$ cat src/rtl/discrete_voice_scheduler_if.sv
// Step/result handshake between the voice scheduler (master) and the shared
// oscillator step engine (slave).
interface discrete_voice_scheduler_if;
    logic               step_valid;
    logic [2:0]         step_voice;
    logic               step_ready;
    logic               result_valid;
    logic [2:0]         result_voice;
    logic signed [15:0] result_sample;

    modport master (
        output step_valid, step_voice,
        input  step_ready, result_valid, result_voice, result_sample
    );

    modport slave (
        input  step_valid, step_voice,
        output step_ready, result_valid, result_voice, result_sample
    );
endinterface

$ cat src/rtl/discrete_voice_scheduler.sv
// Time-shares one oscillator step engine across NUM_VOICES voices: one step
// request per enabled voice on each audio tick, then a saturated mix.
module discrete_voice_scheduler #(
    parameter int CLK_HZ      = 48000000,
    parameter int SAMPLE_RATE = 48000,
    parameter int NUM_VOICES  = 4
) (
    input  logic                         clk,
    input  logic                         reset,
    input  logic [NUM_VOICES-1:0]        voice_enable,
    output logic                         audio_clk_en,
    discrete_voice_scheduler_if.master   step,
    output logic [NUM_VOICES*16-1:0]     voice_sample,
    output logic signed [15:0]           mix_sample,
    output logic                         mix_valid,
    output logic                         overrun,
    output logic                         proto_err
);
    localparam int DIV   = CLK_HZ / SAMPLE_RATE;
    localparam int CNT_W = (DIV > 1) ? $clog2(DIV) : 1;

    typedef enum logic [1:0] {S_IDLE, S_ISSUE, S_WAIT, S_MIX} state_t;

    state_t                 state, state_nxt;
    logic [CNT_W-1:0]       div_cnt;
    logic [NUM_VOICES-1:0]  en_q;
    logic [2:0]             cur;
    logic signed [15:0]     samples [NUM_VOICES];

    logic                   tick;
    logic                   result_hit;
    logic                   next_found;
    logic [2:0]             first_idx;
    logic [2:0]             next_idx;
    logic signed [18:0]     mix_sum;
    logic signed [15:0]     mix_sat;

    assign tick         = (div_cnt == CNT_W'(DIV - 1));
    assign audio_clk_en = tick;

    // NOTE: sequential state uses non-blocking assignments so every register samples pre-edge values.
    always_ff @(posedge clk) begin
        if (reset)     div_cnt <= '0;
        else if (tick) div_cnt <= '0;
        else           div_cnt <= div_cnt + 1'b1;
    end

    assign result_hit = (state == S_WAIT) && step.result_valid && (step.result_voice == cur);

    assign step.step_valid = (state == S_ISSUE);
    assign step.step_voice = cur;

    // Descending scan: the last match written is the lowest qualifying index.
    always_comb begin
        // NOTE: defaults first so every path assigns every output; otherwise a latch is inferred.
        first_idx  = '0;
        next_idx   = '0;
        next_found = 1'b0;
        for (int i = NUM_VOICES - 1; i >= 0; i--) begin
            if (voice_enable[i]) first_idx = 3'(i);
            if (en_q[i] && (3'(i) > cur)) begin
                next_found = 1'b1;
                next_idx   = 3'(i);
            end
        end
    end

    always_comb begin
        mix_sum = '0;
        for (int i = 0; i < NUM_VOICES; i++) begin
            if (en_q[i]) mix_sum = mix_sum + $signed({{3{samples[i][15]}}, samples[i]});
        end
        if (mix_sum > 19'sd32767)       mix_sat = 16'sh7fff;
        else if (mix_sum < -19'sd32768) mix_sat = 16'sh8000;
        else                            mix_sat = mix_sum[15:0];
    end

    always_ff @(posedge clk) begin
        if (reset) state <= S_IDLE;
        else       state <= state_nxt;
    end

    always_comb begin
        state_nxt = state;
        case (state)
            S_IDLE:  if (tick) state_nxt = (voice_enable == '0) ? S_MIX : S_ISSUE;
            S_ISSUE: if (step.step_ready) state_nxt = S_WAIT;
            S_WAIT:  if (result_hit) state_nxt = next_found ? S_ISSUE : S_MIX;
            S_MIX:   state_nxt = S_IDLE;
            default: state_nxt = S_IDLE;
        endcase
    end

    always_ff @(posedge clk) begin
        if (reset) begin
            en_q       <= '0;
            cur        <= '0;
            mix_sample <= '0;
            mix_valid  <= 1'b0;
            overrun    <= 1'b0;
            proto_err  <= 1'b0;
            // NOTE: the sample store is a small register array, so it is reset explicitly; a RAM-style memory would not be.
            for (int i = 0; i < NUM_VOICES; i++) samples[i] <= '0;
        end else begin
            mix_valid <= 1'b0;
            if (tick && state != S_IDLE)           overrun   <= 1'b1;
            if (step.result_valid && !result_hit)  proto_err <= 1'b1;

            for (int i = 0; i < NUM_VOICES; i++) begin
                if (state == S_IDLE && tick && !voice_enable[i]) samples[i] <= '0;
                if (result_hit && cur == 3'(i))                  samples[i] <= step.result_sample;
            end

            case (state)
                S_IDLE: if (tick) begin
                    en_q <= voice_enable;
                    cur  <= first_idx;
                end
                S_WAIT: if (result_hit && next_found) cur <= next_idx;
                S_MIX: begin
                    mix_sample <= mix_sat;
                    mix_valid  <= 1'b1;
                end
                default: ;
            endcase
        end
    end

    for (genvar g = 0; g < NUM_VOICES; g++) begin : g_pack
        assign voice_sample[16*g +: 16] = samples[g];
    end
endmodule

$ cat src/flat_wrapper.sv
// flat-port wrapper written by rule: the top's interface ports become plain ports
module discrete_voice_scheduler_flat 
#(
    parameter int CLK_HZ      = 48000000,
    parameter int SAMPLE_RATE = 48000,
    parameter int NUM_VOICES  = 4
)
  (clk, reset, voice_enable, audio_clk_en, voice_sample, mix_sample, mix_valid, overrun, proto_err, step_step_valid, step_step_voice, step_step_ready, step_result_valid, step_result_voice, step_result_sample);
  discrete_voice_scheduler_if step_i ();
  input  logic clk;
  input  logic reset;
  input  logic [NUM_VOICES-1:0] voice_enable;
  output logic audio_clk_en;
  output logic [NUM_VOICES*16-1:0] voice_sample;
  output logic signed [15:0] mix_sample;
  output logic mix_valid;
  output logic overrun;
  output logic proto_err;
  output wire logic [$bits(step_i.step_valid)-1:0] step_step_valid;
  output wire logic [$bits(step_i.step_voice)-1:0] step_step_voice;
  input wire logic [$bits(step_i.step_ready)-1:0] step_step_ready;
  input wire logic [$bits(step_i.result_valid)-1:0] step_result_valid;
  input wire logic [$bits(step_i.result_voice)-1:0] step_result_voice;
  input wire logic [$bits(step_i.result_sample)-1:0] step_result_sample;
  assign step_step_valid = step_i.step_valid;
  assign step_step_voice = step_i.step_voice;
  assign step_i.step_ready = step_step_ready;
  assign step_i.result_valid = step_result_valid;
  assign step_i.result_voice = step_result_voice;
  assign step_i.result_sample = step_result_sample;
  discrete_voice_scheduler #(.CLK_HZ(CLK_HZ), .SAMPLE_RATE(SAMPLE_RATE), .NUM_VOICES(NUM_VOICES)) u_core (.clk(clk), .reset(reset), .voice_enable(voice_enable), .audio_clk_en(audio_clk_en), .step(step_i), .voice_sample(voice_sample), .mix_sample(mix_sample), .mix_valid(mix_valid), .overrun(overrun), .proto_err(proto_err));
endmodule
$ cat config.mk
export PLATFORM = asap7
export DESIGN_NAME = discrete_voice_scheduler_flat
export DESIGN_NICKNAME = d
export VERILOG_FILES = /design/src/rtl/discrete_voice_scheduler_if.sv /design/src/rtl/discrete_voice_scheduler.sv /design/src/flat_wrapper.sv
export SDC_FILE = /design/constraint.sdc
export NUM_CORES = 1
export LEC_CHECK = 0
export BUFFER_PORTS_ARGS = -buffer_cell BUFx2_ASAP7_75t_R
export CAP_MARGIN = 20
export CORE_AREA = 2 2 25.8 26
export CORNER = BC
export DETAILED_ROUTE_END_ITERATION = 10
export DIE_AREA = 0 0 27.8 28
export GPL_TIMING_DRIVEN = 1
export PLACE_DENSITY = 0.4
export REMOVE_ABC_BUFFERS = 1
export SLEW_MARGIN = 5
export SYNTH_ARGS = -nofsm -noshare
export SYNTH_HDL_FRONTEND = slang
export SYNTH_SLANG_ARGS = --single-unit
$ cat constraint.sdc
# times in ps, capacitances in fF
create_clock -name clk -period 860 [get_ports clk]
set_input_delay 258 -clock clk [delete_from_list [all_inputs] [get_ports clk]]
set_output_delay 258 -clock clk [all_outputs]
set_load 10 [all_outputs]
$ cat asap7_excerpts/config.mk
# Some lines of asap7/config.mk
# The design's config.mk overrides what is set with ?=.
export DONT_USE_CELLS          = *x1p*_ASAP7* *xp*_ASAP7*
export DONT_USE_CELLS          += SDF* ICG*
export IO_PLACER_H             ?= M4
export IO_PLACER_V             ?= M5
export MIN_ROUTING_LAYER       ?= M2
export MIN_CLK_ROUTING_LAYER   ?= M4
export MAX_ROUTING_LAYER       ?= M7
$ cat asap7_excerpts/tech.lef
# Some lines of asap7/lef/asap7_tech_1x_201209.lef
LAYER M1
  TYPE ROUTING ;
  DIRECTION VERTICAL ;
  PITCH 0.036 ;
  WIDTH 0.018 ;
END M1
LAYER M2
  TYPE ROUTING ;
  DIRECTION HORIZONTAL ;
  WIDTH 0.018 ;
  PITCH 0.045 0.036 ;
END M2
LAYER M3
  TYPE ROUTING ;
  DIRECTION VERTICAL ;
  PITCH 0.036 ;
  WIDTH 0.018 ;
END M3
LAYER M4
  TYPE ROUTING ;
  DIRECTION HORIZONTAL ;
  PITCH 0.048 ;
  WIDTH 0.024 ;
END M4
LAYER M5
  TYPE ROUTING ;
  DIRECTION VERTICAL ;
  PITCH 0.048 ;
  WIDTH 0.024 ;
END M5
LAYER M6
  TYPE ROUTING ;
  DIRECTION HORIZONTAL ;
  PITCH 0.064 ;
  WIDTH 0.032 ;
END M6
LAYER M7
  TYPE ROUTING ;
  DIRECTION VERTICAL ;
  PITCH 0.064 ;
  WIDTH 0.032 ;
  TYPE ROUTING ;
  DIRECTION VERTICAL ;
END M7
# Some lines of asap7/lef/asap7sc7p5t_28_R_1x_220121a.lef
SITE asap7sc7p5t
  CLASS CORE ;
  SIZE 0.054 BY 0.270 ;
END asap7sc7p5t
$ cat asap7_excerpts/setRC.tcl
# Some lines of asap7/setRC.tcl
# Resistance in kohm and capacitance in fF, per um of wire. Final timing uses extracted values instead.
set_layer_rc -layer M2 -resistance 4.62311E-02 -capacitance 1.84542E-01
set_layer_rc -layer M3 -resistance 3.63251E-02 -capacitance 1.53955E-01
set_layer_rc -layer M4 -resistance 2.03083E-02 -capacitance 1.89434E-01
set_layer_rc -layer M5 -resistance 1.93005E-02 -capacitance 1.71593E-01
set_layer_rc -layer M6 -resistance 1.18619E-02 -capacitance 1.76146E-01
set_layer_rc -layer M7 -resistance 1.25311E-02 -capacitance 1.47030E-01
set_wire_rc -signal -resistance 3.23151E-02 -capacitance 1.73323E-01
set_wire_rc -clock -resistance 5.13971E-02 -capacitance 1.44549E-01
$ cat asap7_excerpts/cells.lib
/* Parts of the Liberty data used for synthesis and timing (excerpt, values as in the source).
   Cells: for some kinds of gate, the type with the most instances after synthesis of the first run.
   Some cells of the worst setup path after synthesis of the first run are included. Delay tables
   are given for some arcs of that path, cut to the rows and columns near its slews and loads. Where
   several tables fit an arc's edges, the slowest sets its delay; tables that set no delay on this
   path are left out. All files have the units and conditions of the first. Other cells, attributes
   and tables are omitted. */
/* asap7/lib/NLDM/asap7sc7p5t_AO_RVT_FF_nldm_211120.lib.gz */
library (asap7sc7p5t_AO_RVT_FF_nldm_211120) {
  delay_model : table_lookup;
  capacitive_load_unit (1,ff);
  leakage_power_unit : "1pW";
  time_unit : "1ps";
  voltage_unit : "1V";
  input_threshold_pct_fall : 50;
  input_threshold_pct_rise : 50;
  nom_temperature : 0;
  nom_voltage : 0.77;
  output_threshold_pct_fall : 50;
  output_threshold_pct_rise : 50;
  slew_lower_threshold_pct_fall : 10;
  slew_lower_threshold_pct_rise : 10;
  slew_upper_threshold_pct_fall : 90;
  slew_upper_threshold_pct_rise : 90;
  operating_conditions (PVT_0P77V_0C) {
    process : 1;
    temperature : 0;
    voltage : 0.77;
  }
  lu_table_template (delay_template_7x7_x1) {
    variable_1 : input_net_transition;
    variable_2 : total_output_net_capacitance;
  }
  cell (AO21x1_ASAP7_75t_R) {
    area : 0.08748;
    pin (Y) {
      direction : output;
      function : "(A1 * A2) + (B)";
      timing () {
        related_pin : "B";
        timing_sense : positive_unate;
        timing_type : combinational;
        when : "(!A1 * A2)";
        cell_fall (delay_template_7x7_x1) {
          index_1 ("5, 10, 20");
          index_2 ("1.44, 2.88");
          values ( \
            "17.1689, 20.9613", \
            "18.2854, 22.0666", \
            "20.3957, 24.1997" \
          );
        }
      }
    }
    pin (A1) {
      direction : input;
      capacitance : 0.620008;
    }
    pin (A2) {
      direction : input;
      capacitance : 0.634173;
    }
    pin (B) {
      direction : input;
      capacitance : 0.634463;
    }
  }
}
/* asap7/lib/NLDM/asap7sc7p5t_INVBUF_RVT_FF_nldm_220122.lib.gz */
library (asap7sc7p5t_INVBUF_RVT_FF_nldm_211120) {
  cell (INVx1_ASAP7_75t_R) {
    area : 0.04374;
    leakage_power () {
      value : 32.6162;
    }
    pin (Y) {
      direction : output;
      function : "!A";
    }
    pin (A) {
      direction : input;
      capacitance : 0.683716;
    }
  }
}
/* asap7/lib/NLDM/asap7sc7p5t_OA_RVT_FF_nldm_211120.lib.gz */
library (asap7sc7p5t_OA_RVT_FF_nldm_211120) {
  lu_table_template (delay_template_7x7_x1) {
    variable_1 : input_net_transition;
    variable_2 : total_output_net_capacitance;
  }
  cell (OA211x2_ASAP7_75t_R) {
    area : 0.11664;
    pin (Y) {
      direction : output;
      function : "(A1 * B * C) + (A2 * B * C)";
      timing () {
        related_pin : "A1";
        timing_sense : positive_unate;
        timing_type : combinational;
        cell_fall (delay_template_7x7_x1) {
          index_1 ("20, 40, 80");
          index_2 ("1.44, 2.88");
          values ( \
            "25.5373, 28.3181", \
            "29.6306, 32.4652", \
            "35.9326, 38.8888" \
          );
        }
      }
    }
    pin (A1) {
      direction : input;
      capacitance : 0.541166;
    }
    pin (A2) {
      direction : input;
      capacitance : 0.570419;
    }
    pin (B) {
      direction : input;
      capacitance : 0.437017;
    }
    pin (C) {
      direction : input;
      capacitance : 0.447261;
    }
  }
}
/* asap7/lib/NLDM/asap7sc7p5t_SIMPLE_RVT_FF_nldm_211120.lib.gz */
library (asap7sc7p5t_SIMPLE_RVT_FF_nldm_250407) {
  lu_table_template (delay_template_7x7) {
    variable_1 : input_net_transition;
    variable_2 : total_output_net_capacitance;
  }
  cell (AND2x2_ASAP7_75t_R) {
    area : 0.08748;
    pin (Y) {
      direction : output;
      function : "(A * B)";
      timing () {
        related_pin : "B";
        timing_sense : positive_unate;
        timing_type : combinational;
        cell_rise (delay_template_7x7) {
          index_1 ("5, 10");
          index_2 ("1.44, 2.88");
          values ( \
            "14.5526, 17.064", \
            "16.0074, 18.5079" \
          );
        }
      }
    }
    pin (A) {
      direction : input;
      capacitance : 0.565527;
    }
    pin (B) {
      direction : input;
      capacitance : 0.577011;
    }
  }
  cell (AND3x1_ASAP7_75t_R) {
    area : 0.08748;
    cell_leakage_power : 64.4823;
    leakage_power () {
      value : 64.4823;
    }
    pin (Y) {
      direction : output;
      function : "(A * B * C)";
    }
    pin (A) {
      direction : input;
      capacitance : 0.653322;
    }
    pin (B) {
      direction : input;
      capacitance : 0.612447;
    }
    pin (C) {
      direction : input;
      capacitance : 0.645417;
    }
  }
  cell (FAx1_ASAP7_75t_R) {
    area : 0.20412;
    pin (CON) {
      direction : output;
      function : "(!A * !B) + (!A * !CI) + (!B * !CI)";
    }
    pin (SN) {
      direction : output;
      function : "(A * B * !CI) + (A * !B * CI) + (!A * B * CI) + (!A * !B * !CI)";
      timing () {
        related_pin : "CI";
        timing_sense : positive_unate;
        timing_type : combinational;
        when : "(!A * B)";
        cell_fall (delay_template_7x7) {
          index_1 ("10, 20");
          index_2 ("1.44, 2.88, 5.76");
          values ( \
            "36.8233, 54.9027, 90.6886", \
            "39.8049, 57.9584, 93.8075" \
          );
        }
      }
    }
    pin (A) {
      direction : input;
      capacitance : 2.04328;
    }
    pin (B) {
      direction : input;
      capacitance : 2.24198;
    }
    pin (CI) {
      direction : input;
      capacitance : 1.65129;
    }
  }
  cell (OR3x1_ASAP7_75t_R) {
    area : 0.08748;
    cell_leakage_power : 72.8067;
    leakage_power () {
      value : 72.8067;
    }
    pin (Y) {
      direction : output;
      function : "(A) + (B) + (C)";
    }
    pin (A) {
      direction : input;
      capacitance : 0.653695;
    }
    pin (B) {
      direction : input;
      capacitance : 0.613187;
    }
    pin (C) {
      direction : input;
      capacitance : 0.646268;
    }
  }
}
/* asap7/lib/NLDM/asap7sc7p5t_SEQ_RVT_FF_nldm_220123.lib */
library (asap7sc7p5t_SEQ_RVT_FF_nldm_220123) {
  cell (DFFHQNx1_ASAP7_75t_R) {
    area : 0.2916;
    leakage_power () {
      value : 150.698;
    }
    pin (QN) {
      direction : output;
      function : "IQN";
    }
    pin (CLK) {
      direction : input;
      capacitance : 0.52201;
    }
    pin (D) {
      direction : input;
      capacitance : 0.62135;
    }
    ff (IQN,IQNN) {
      clocked_on : "CLK";
      next_state : "!D";
    }
  }
}
* Use of the excerpt's cells after synthesis of the first run
** Instances and area
- INVx1 :: count 118, total area 5.161 µm²
- DFFHQNx1 :: count 101, total area 29.452 µm²
- OR3x1 :: count 65, total area 5.686 µm²
- AND3x1 :: count 62, total area 5.424 µm²
- AO21x1 :: count 50, total area 4.374 µm²
- AND2x2 :: count 45, total area 3.937 µm²
- OA211x2 :: count 36, total area 4.199 µm²
- FAx1 :: count 11, total area 2.245 µm²
- types not in the excerpt (37) :: count 670, total area 79.155 µm²
- total :: count 1158, total area 139.633 µm²

* Slew, load and delay along the worst setup path after synthesis of the first run
OpenSTA, ideal clock, no wires.
** Launch
- Kind :: register to register
- Clock arrival at the launching flip-flop :: 0.0 ps
** Arc by arc
- DFFHQNx1 :: pins CLK to QN, edge in and out rise to fall, input slew 0.0 ps, load capacitance 1.33 fF, arc delay 33.7 ps
- BUFx6f :: pins A to Y, edge in and out fall to fall, input slew 16.7 ps, load capacitance 8.53 fF, arc delay 18.4 ps
- BUFx12f :: pins A to Y, edge in and out fall to fall, input slew 10.9 ps, load capacitance 7.61 fF, arc delay 14.7 ps
- BUFx6f :: pins A to Y, edge in and out fall to fall, input slew 7.4 ps, load capacitance 7.96 fF, arc delay 15.2 ps
- BUFx3 :: pins A to Y, edge in and out fall to fall, input slew 10.2 ps, load capacitance 7.79 fF, arc delay 19.9 ps
- BUFx2 :: pins A to Y, edge in and out fall to fall, input slew 16.0 ps, load capacitance 8.59 fF, arc delay 26.3 ps
- OR3x1 :: pins A to Y, edge in and out fall to fall, input slew 24.2 ps, load capacitance 1.65 fF, arc delay 26.2 ps
- FAx1 :: pins CI to CON, edge in and out fall to rise, input slew 13.5 ps, load capacitance 2.86 fF, arc delay 27.4 ps
- XNOR2x2 :: pins B to Y, edge in and out rise to rise, input slew 49.9 ps, load capacitance 0.58 fF, arc delay 27.9 ps
- AND2x2 :: pins B to Y, edge in and out rise to rise, input slew 7.5 ps, load capacitance 1.01 fF, arc delay 14.5 ps
- XNOR2x2 :: pins B to Y, edge in and out rise to fall, input slew 7.5 ps, load capacitance 2.89 fF, arc delay 27.8 ps
- FAx1 :: pins B to CON, edge in and out fall to rise, input slew 12.2 ps, load capacitance 2.89 fF, arc delay 28.4 ps
- [10 not listed]
- OA211x2 :: pins A1 to Y, edge in and out fall to fall, input slew 47.6 ps, load capacitance 2.49 fF, arc delay 32.9 ps
- OR3x1 :: pins A to Y, edge in and out fall to fall, input slew 13.9 ps, load capacitance 0.43 fF, arc delay 19.3 ps
- OA211x2 :: pins B to Y, edge in and out fall to fall, input slew 7.2 ps, load capacitance 0.63 fF, arc delay 24.7 ps
- AO21x1 :: pins B to Y, edge in and out fall to fall, input slew 9.2 ps, load capacitance 1.65 fF, arc delay 18.7 ps
- FAx1 :: pins CI to SN, edge in and out fall to fall, input slew 12.7 ps, load capacitance 1.72 fF, arc delay 41.2 ps
- AO21x1 :: pins A2 to Y, edge in and out fall to fall, input slew 34.9 ps, load capacitance 1.26 fF, arc delay 21.9 ps
- OR4x1 :: pins D to Y, edge in and out fall to fall, input slew 10.4 ps, load capacitance 1.10 fF, arc delay 27.9 ps
- OAI22x1 :: pins B1 to Y, edge in and out fall to rise, input slew 13.1 ps, load capacitance 2.88 fF, arc delay 16.6 ps
- OR5x1 :: pins B to Y, edge in and out rise to rise, input slew 33.4 ps, load capacitance 3.36 fF, arc delay 27.5 ps
- BUFx2 :: pins A to Y, edge in and out rise to rise, input slew 23.2 ps, load capacitance 5.56 fF, arc delay 23.8 ps
- OA31x2 :: pins B1 to Y, edge in and out rise to rise, input slew 19.7 ps, load capacitance 0.61 fF, arc delay 22.5 ps
- AND3x2 :: pins B to Y, edge in and out rise to rise, input slew 7.4 ps, load capacitance 0.62 fF, arc delay 19.3 ps
** At the end point
- Data arrival time :: 802.5 ps
- Data required time :: 844.8 ps
- Setup slack :: 42.3 ps

==> results of run 1 <==
-- Yosys cell counts, drive strengths merged, types with 15 or more instances --
cell type,count
AO22,50
BUF,78
AND2,45
OA21,52
OA211,36
MAJ,15
AND3,72
OR4,42
OR2,33
OR3,68
DFFHQN,101
NAND2,60
AND4,37
AOI21,25
OA31,25
AO21,50
OAI21,26
XNOR2,42
INV,120
AO32,21
NOR2,52
-- per-layer routing --
layer | GRT usage, % | routed length [µm]
M7 | 0 | 0
M6 | 0 | 0
M5 | 1.63 | 115
M4 | 1.80 | 253
M3 | 11.5 | 1870
M2 | 15.1 | 1850
-- kinds of logic (layout without fill, tap and decap cells) --
family                   after synthesis  in the layout
adder cells (fa/ha/maj)               26             26
flip-flops                           101            101
AND/OR/NAND/NOR                      446            446
other                                  1              1
buffers and inverters                198            257
AO/OA/AOI/OAI                        339            339
XOR/XNOR                              47             47
-- report_power, final --
part / switching (µW) / internal (µW) / leakage [µW]
clock: 78.7 / 63.8 / 0.00217
sequential: 0.707 / 177 / 0.0167
combinational: 7.87 / 4.45 / 0.0820
total: 87.3 / 245 / 0.101
-- state kept, by name, indices dropped and copies added (netlist names) --
register,cells
u_core.div_cnt,10
u_core.en_q,4
u_core.mix_sample,16
u_core.mix_valid,1
u_core.overrun,1
u_core.proto_err,1
u_core.samples,64
u_core.state,2
u_core.step.step_voice,2
-- final cells by class --
type                       instances  area (µm²)  share of cell area, %
clock inverter                     5        1.21                  0.805
tie                                1      0.0437                 0.0291
clock buffer                      11        1.92                   1.28
sequential                       101        29.5                   19.6
multi-input combinational        858        98.3                   65.4
inverter                         120        5.28                   3.51
timing repair buffer             121        9.00                   5.98
tap                              176        5.13                   3.41
-- worst max-delay path by stage --
stage                         from  cells after the start  slack (ps)                    end
global route        u_core.en_q[0]                     24          28   u_core.mix_sample[4]
finish              u_core.en_q[0]                     24          53   u_core.mix_sample[4]
detailed placement  u_core.en_q[0]                     25          55   u_core.mix_sample[4]
global placement    u_core.en_q[0]                     26          67   u_core.mix_sample[4]
CTS                 u_core.en_q[0]                     25          58   u_core.mix_sample[4]
floorplan           u_core.en_q[0]                     25         -27  u_core.mix_sample[10]
-- placed cells by master (no fill, tap or decap), drive strengths merged, types with 37 or more instances in the layout --
cell	instances
AO22	50
INV	122
XNOR2	42
AO21	50
OR3	68
BUF	132
OA21	52
DFFHQN	101
AND2	45
NOR2	52
NAND2	60
OR4	42
AND4	37
AND3	72
-- per-stage QoR --
| step | power, µW | util [%] | setup TNS [ps] | instance area [µm²] | hold slack, ps |
|---|---|---|---|---|---|
| after global routing | 341 | 26.7 | 0 | 150 | 47.9 |
| after global placement | 197 | 26.1 | 0 | 147 | 45.7 |
| after CTS | 336 | 26.7 | 0 | 150 | 46.0 |
| after floorplan | 190 | - | -390 | 133 | 43.7 |
| final | 333 | 26.7 | 0 | 150 | 45.9 |
| after detailed placement | 197 | 26.1 | 0 | 147 | 45.6 |
-- worst reg2reg max path, stage by stage, from the launching register on --
cell,delay (ps)
DFFHQNx1,54
BUFx6f,24
INVx2,75
AO221x1,34
NOR2x1,8
OR5x1,26
FAx1,25
NAND2x1,26
AND4x1,29
OA21x2,24
OA31x2,26
AO211x2,20
AO31x2,20
AO21x1,31
AOI211x1,41
OR4x1,42
AND3x1,33
OA21x2,26
OR4x1,33
AO221x1,35
NAND3x1,16
AND4x2,44
OR5x1,54
OA31x2,32
AND3x2,20
==> flow_summary.toml, run 1 <==
[pwr]
cellPowerDensity_mw_per_mm2 = 2210
leakagePower_uw = 0.101
peakVddDrop_v = 0.000949

[worst_setup_path]
end_kind = "register"
path_cells = "BUFx6f > INVx2 > AO221x1 > NOR2x1 > OR5x1 > FAx1 > NAND2x1 > AND4x1 > OA21x2 > OA31x2 > AO211x2 > AO31x2 > AO21x1 > AOI211x1 > OR4x1 > AND3x1 > OA21x2 > OR4x1 > AO221x1 > NAND3x1 > AND4x2 > OR5x1 > OA31x2 > AND3x2"
cp_slowest_cell = "DFFHQNx1"
path_class = "reg -> reg"
r2r_start = "u_core.en_q[0]"
r2r_end = "u_core.mix_sample[4]"
critPathTopFamily = "simple AND/OR/NAND/NOR gates"
reg2reg_slack_ps = 53
cp_num_buf_inv = 2
required_ps = 898
cp_data_arrival_time_ps = 845
r2r_cells = 24
cp-start-kind = "register"
crit_path_max_incr_delay_ps = 54
crit_fanout = 50

[grt]
grt-ovfl-total = 0
grt_use_total_pct = 6.16
grt_max_degree = 51
grt_pass1_vias = 9935
grt_first_pass_wirelength_um = 5990

[synth]
ys_warn_count = 1
async_flop_share_pct = 0
yosys.area_share.simple_pct = 30.2
synth_area_um2 = 140
synthXorXnorAreaFrac_pct = 5.40
avgSynthCellArea_um2 = 0.121
synth_compound_area_share_pct = 31.8
synth_comb_area_leader = "compound AO/OA/AOI/OAI gates"
yosys.area.top_type = "DFFHQNx1"
syn_inst = 1158
synthFlopType = "DFFHQNx1"
synth_top_area_share_pct = 21.1
synthAdderAreaFrac_pct = 3.02
synth_area_leaders = "DFFHQNx1, XNOR2x2, AO22x1"
synth.distinct_cells = 45
ys_seq_area_share_pct = 21.1
ys_ff_latch = 101

[drt]
postRouteAntennaNets = 0
viasPerCell = 8.06
wl_per_cell_um = 2.93
drc = 0
vias = 11200
drt_first_pass_iters = 4
first_iter_violations = 217
wirelength_um = 4090

[layout]
n_antenna_cell = 0
area_growth_syn_to_layout_pct = 7.66
fin_nets = 1250
layout.cells.non_filler = 1393
drive_gt1_share_pct = 35.0
fill_cells = 2630

[floorplan]
die_y_um = 28
io_pins = 115
die-area_um2 = 778
rows = 88
die_w_um = 27.8
start_util_pct = 24.8
core_um2 = 563

[clocking]
postCtsSetupBuffers = 0
clock_latency_ps = 47
clk_pin_slew_ps = 17
cts_buffer_depth = 2
h-tree-depth = 3
cts_tree = "built"
cts_hold_buf = 0
cts-root-buf = "BUFx8"
numCtsBuffers = 9
cts.repair.resized = 0
clkSinkCount = 101

[placed_design]
dp_hpwl_um = 3150
gp_congestion = 0.556
portBuffers = 113
place_ws_ps = 55.4
numPlacedInstances = 1377

[sta]
rsz0062_at_grt = "no"
drv_slew = 0
slew_headroom_pct = 48.8
hold_violations = 0
max_freq_mhz = 1240
period_needed_ps = 807
fin_ws_ps = 52.8
tightest_slew_ps = 164
setup_viol = 0
period_share_pct = 93.9
skew_ps = 3.18

[worst_hold_path]
hold_depth = 2
hold_class = "reg -> reg"
hold_start = "u_core.div_cnt[8]"
min_to = "u_core.div_cnt[8]"

[flow_run]
cap_violations = 0

[outcome]
status = "finished clean"
(Power assumes the default switching activity.)
==> run 2, diff against run 1 <==
Settings changed: CTS_BUF_LIST set to BUFx4_ASAP7_75t_R BUFx8_ASAP7_75t_R BUFx16f_ASAP7_75t_R.
==> flow_summary.toml, run 2 (synthesis results as in run 1) <==
[layout]
fill_cells = 2629
n_antenna_cell = 0
largest_registers = "u_core.samples (64), u_core.mix_sample (16), u_core.div_cnt (10)"
drive_gt1_share_pct = 35.0
area_growth_syn_to_layout_pct = 7.58
final_common_cell = "INVx1"
largest_register_ffs = 64
regMostFlops = "u_core.samples"
final_cell_mix = "INVx1, BUFx2, DFFHQNx1, OR3x1, AND3x1"
fin_nets = 1250

[worst_setup_path]
required_ps = 898
r2r_end = "u_core.mix_sample[4]"
r2r_cells = 24
cp_data_arrival_time_ps = 840
crit_fanout = 50
path_class = "reg -> reg"
r2r_start = "u_core.en_q[0]"
end_kind = "register"
cp-start-kind = "register"
reg2reg_slack_ps = 58

[worst_hold_path]
hold_start = "u_core.div_cnt[8]"
min_to = "u_core.div_cnt[8]"
hold_depth = 2
hold_class = "reg -> reg"

[floorplan]
die-area_um2 = 778
io_pins = 115
start_util_pct = 24.8
die_y_um = 28
die_w_um = 27.8
core_um2 = 563
rows = 88

[grt]
grt_use_total_pct = 6.16
grt_pass1_vias = 9935
grt_first_pass_wirelength_um = 5990
grt-ovfl-total = 0
use_m2_pct = 15.1
use_m3_pct = 11.5
grt_max_degree = 51
grt-busiest-layer = "M2"
gr-usage-m4_pct = 1.80

[clocking]
cts-root-buf = "BUFx8"
cts_hold_buf = 0
postCtsSetupBuffers = 0
numCtsBuffers = 9
clkSinkCount = 101
clock_latency_ps = 47
h-tree-depth = 3
cts_buffer_depth = 2
clk_pin_slew_ps = 16
cts_tree = "built"
cts.repair.resized = 0

[drt]
wl_per_cell_um = 2.93
vias = 11200
first_iter_violations = 217
wirelength_um = 4080
drt_first_pass_iters = 4
postRouteAntennaNets = 0
viasPerCell = 8.04
drc = 0

[sta]
drv_slew = 0
rsz0062_at_grt = "no"
slew_headroom_pct = 48.7
period_needed_ps = 802
fin_ws_ps = 57.9
setup_tns_ps = 0
max_freq_mhz = 1250
setup_viol = 0
hold_violations = 0
tightest_slew_ps = 164
period_share_pct = 93.3
skew_ps = 3.18

[pwr]
leakagePower_uw = 0.101
peakVddDrop_v = 0.000942
cellPowerDensity_mw_per_mm2 = 2180

[placed_design]
gp_congestion = 0.556
portBuffers = 113
place_ws_ps = 55.4
dp_hpwl_um = 3150

[outcome]
status = "finished clean"

[flow_run]
cap_violations = 0
-- run 2: critical path, cell delays in order, from the launching register on --
cell and delay [ps]:
DFFHQNx1 53, BUFx6f 24, INVx2 34, AO221x1 29, NOR2x1 8, OR5x1 26
FAx1 25, NAND2x1 26, AND4x1 29, OA21x2 24, OA31x2 26, AO211x2 20
AO31x2 20, AO21x1 30, AOI211x1 40, OR4x1 42, AND3x1 33, OA21x2 26
OR4x1 33, AO221x1 34, NAND3x1 16, AND4x2 44, OR5x1 52, OA31x2 30
AND3x2 20
-- run 2: metrics by stage --
step / hold WS [ps] / total power (µW) / area, µm² / std cells / util [%]
CTS: 46.0 / 330 / 150 / 1393 / 26.7
detailed placement: 45.6 / 197 / 147 / 1377 / 26.1
floorplan: 43.7 / 190 / 133 / 1080 / -
global route: 47.9 / 336 / 150 / 1393 / 26.7
finish: 45.9 / 327 / 150 / 1393 / 26.7
global placement: 45.7 / 197 / 147 / 1377 / 26.1
-- run 2: per-layer routing --
| metal | vias to the layer above | routed length, µm |
|---|---|---|
| M7 | - | 0 |
| M6 | 0 | 0 |
| M5 | 0 | 115 |
| M4 | 88 | 253 |
| M3 | 487 | 1870 |
| M2 | 6305 | 1850 |
| M1 | 4320 | - |
-- run 2: where the power goes --
| part | internal, µW | switching (µW) |
|---|---|---|
| registers | 177 | 0.707 |
| clock network | 58.8 | 78.4 |
| logic | 4.45 | 7.86 |
-- run 2: area by class of cell --
cell class,instances,area (µm²),area share [%]
timing repair buffer,121,9.00,5.99
multi-input combinational,858,98.3,65.4
sequential,101,29.5,19.6
inverter,120,5.28,3.51
clock buffer,10,1.75,1.16
tap,176,5.13,3.42
tie,1,0.0437,0.0291
clock inverter,6,1.27,0.844
-- run 2: worst max path at each step --
| stage | startpoint | end | slack, ps |
|---|---|---|---|
| final | u_core.en_q[0] | u_core.mix_sample[4] | 58 |
| after global routing | u_core.en_q[0] | u_core.mix_sample[4] | 28 |
| after CTS | u_core.en_q[0] | u_core.mix_sample[4] | 59 |
| after detailed placement | u_core.en_q[0] | u_core.mix_sample[4] | 55 |
| after global placement | u_core.en_q[0] | u_core.mix_sample[4] | 67 |
| after floorplan | u_core.en_q[0] | u_core.mix_sample[10] | -27 |
==> run 3, diff against run 2 <==
Settings changed: PLACE_DENSITY 0.4 to 0.5.
==> flow_summary.toml, run 3 (synthesis results as in run 1) <==
[sta]
period_needed_ps = 801
slew_headroom_pct = 49.7
max_freq_mhz = 1250
drv_slew = 0
setup_viol = 0
setup_tns_ps = 0
tightest_slew_ps = 161
skew_ps = 3.79
holdWs_ps = 45.4
period_share_pct = 93.1
rsz0062_at_grt = "no"
hold_violations = 0

[worst_setup_path]
cp_slowest_cell = "DFFHQNx1"
r2r_start = "u_core.en_q[0]"
required_ps = 903
end_kind = "register"
cp_num_buf_inv = 1
critPathTopFamily = "simple AND/OR/NAND/NOR gates"
reg2reg_slack_ps = 59
path_class = "reg -> reg"
startpoint = "u_core.en_q[0]"
crit_path_max_incr_delay_ps = 53
crit_fanout = 16
cp_data_arrival_time_ps = 844
cp-start-kind = "register"

[floorplan]
io_pins = 115
core_um2 = 563
die_y_um = 28
start_util_pct = 24.8
rows = 88
die_w_um = 27.8
die-area_um2 = 778

[worst_hold_path]
hold_class = "reg -> reg"
hold_start = "u_core.div_cnt[8]"

[layout]
final_common_cell = "INVx1"
layout.cells.non_filler = 1393
regMostFlops = "u_core.samples"
utilization_pct = 26.7
area_growth_syn_to_layout_pct = 7.70
drive_gt1_share_pct = 35.0
largest_register_ffs = 64
n_antenna_cell = 0
fin_nets = 1250
final_cell_mix = "INVx1, BUFx2, DFFHQNx1, OR3x1, AND3x1"
largest_registers = "u_core.samples (64), u_core.mix_sample (16), u_core.div_cnt (10)"

[clocking]
clk_pin_slew_ps = 20
clock_latency_ps = 47
numCtsBuffers = 9
clkSinkCount = 101
cts.repair.resized = 0
h-tree-depth = 3
cts_buffer_depth = 2
cts_hold_buf = 0
cts-root-buf = "BUFx8"
cts_tree = "built"
postCtsSetupBuffers = 0

[drt]
wl_per_cell_um = 2.81
viasPerCell = 8.12
vias = 11300
wirelength_um = 3920
postRouteAntennaNets = 0
drt_first_pass_iters = 4
first_iter_violations = 400
drc = 0

[placed_design]
dp_hpwl_um = 3050
gp_congestion = 0.556
portBuffers = 113
numPlacedInstances = 1377

[pwr]
leakagePower_uw = 0.101
comb_power_share_pct = 3.6
peakVddDrop_v = 0.000918
seqPwrFrac_pct = 52.4
cellPowerDensity_mw_per_mm2 = 2260
swShare_pct = 24.9
p_int_uw = 255
p_switching_uw = 84.5
p_total_uw = 339
clkPwrFrac_pct = 44.0

[flow_run]
cap_violations = 0

[grt]
grt_first_pass_wirelength_um = 5770
grt_max_degree = 51
grt_pass1_vias = 9662
grt-ovfl-total = 0
grt_use_total_pct = 5.91

[outcome]
status = "finished clean"
[run 3: cell count changes in the layout (fill, tap and decap cells not counted), sizes merged]
cell / before / now
BUF: 131 / 132
CKINVDC: 3 / 2
[run 3: layout make-up]
| cell class | count | area (µm²) |
|---|---|---|
| Fill cell | 2541 | 413 |
| Tap cell | 176 | 5.13 |
| Clock inverter | 5 | 0.962 |
| Sequential cell | 101 | 29.5 |
| Multi-Input combinational cell | 858 | 98.3 |
| Tie cell | 1 | 0.0437 |
| Timing Repair Buffer | 121 | 9.00 |
| Clock buffer | 11 | 2.22 |
| Inverter | 120 | 5.28 |
[run 3: worst min-delay path, cell delays in order (launching register included)]
cell and delay, ps:
DFFHQNx1 40, NAND2x1 7, AND3x1 12
[run 3: power groups by stage]
stage	Sequential, µW	Combinational, µW	Clock (µW)
2_1_floorplan	184	5.68	0
3_3_place_gp	184	12.4	0
3_5_place_dp	184	12.4	0
4_1_cts	178	12.4	152
5_1_grt	177	13.0	158
6_report	178	12.2	149
[run 3: metrics by stage]
step	setup WS, ps	cell area [µm²]
3_3_place_gp	72.9	147
2_1_floorplan	-26.7	133
4_1_cts	66.5	150
3_5_place_dp	65.6	147
5_1_grt	36.4	150
6_report	59.3	150
[run 3: layer usage]
metal / vias to the layer above / GRT usage, % / wire (µm)
M5: 0 / 1.50 / 117
M4: 92 / 2.24 / 353
M1: 4320 / - / -
M7: - / 0 / 0
M2: 6327 / 14.4 / 1670
M6: 0 / 0 / 0
M3: 567 / 10.8 / 1770
[run 3: worst paths after layout]
path / end / depth (start not counted)
hold / removal: u_core.div_cnt[8] / 2
hold reg to reg: u_core.div_cnt[8] / 2
setup / recovery: u_core.mix_sample[10] / 26
setup reg to reg: u_core.mix_sample[10] / 26
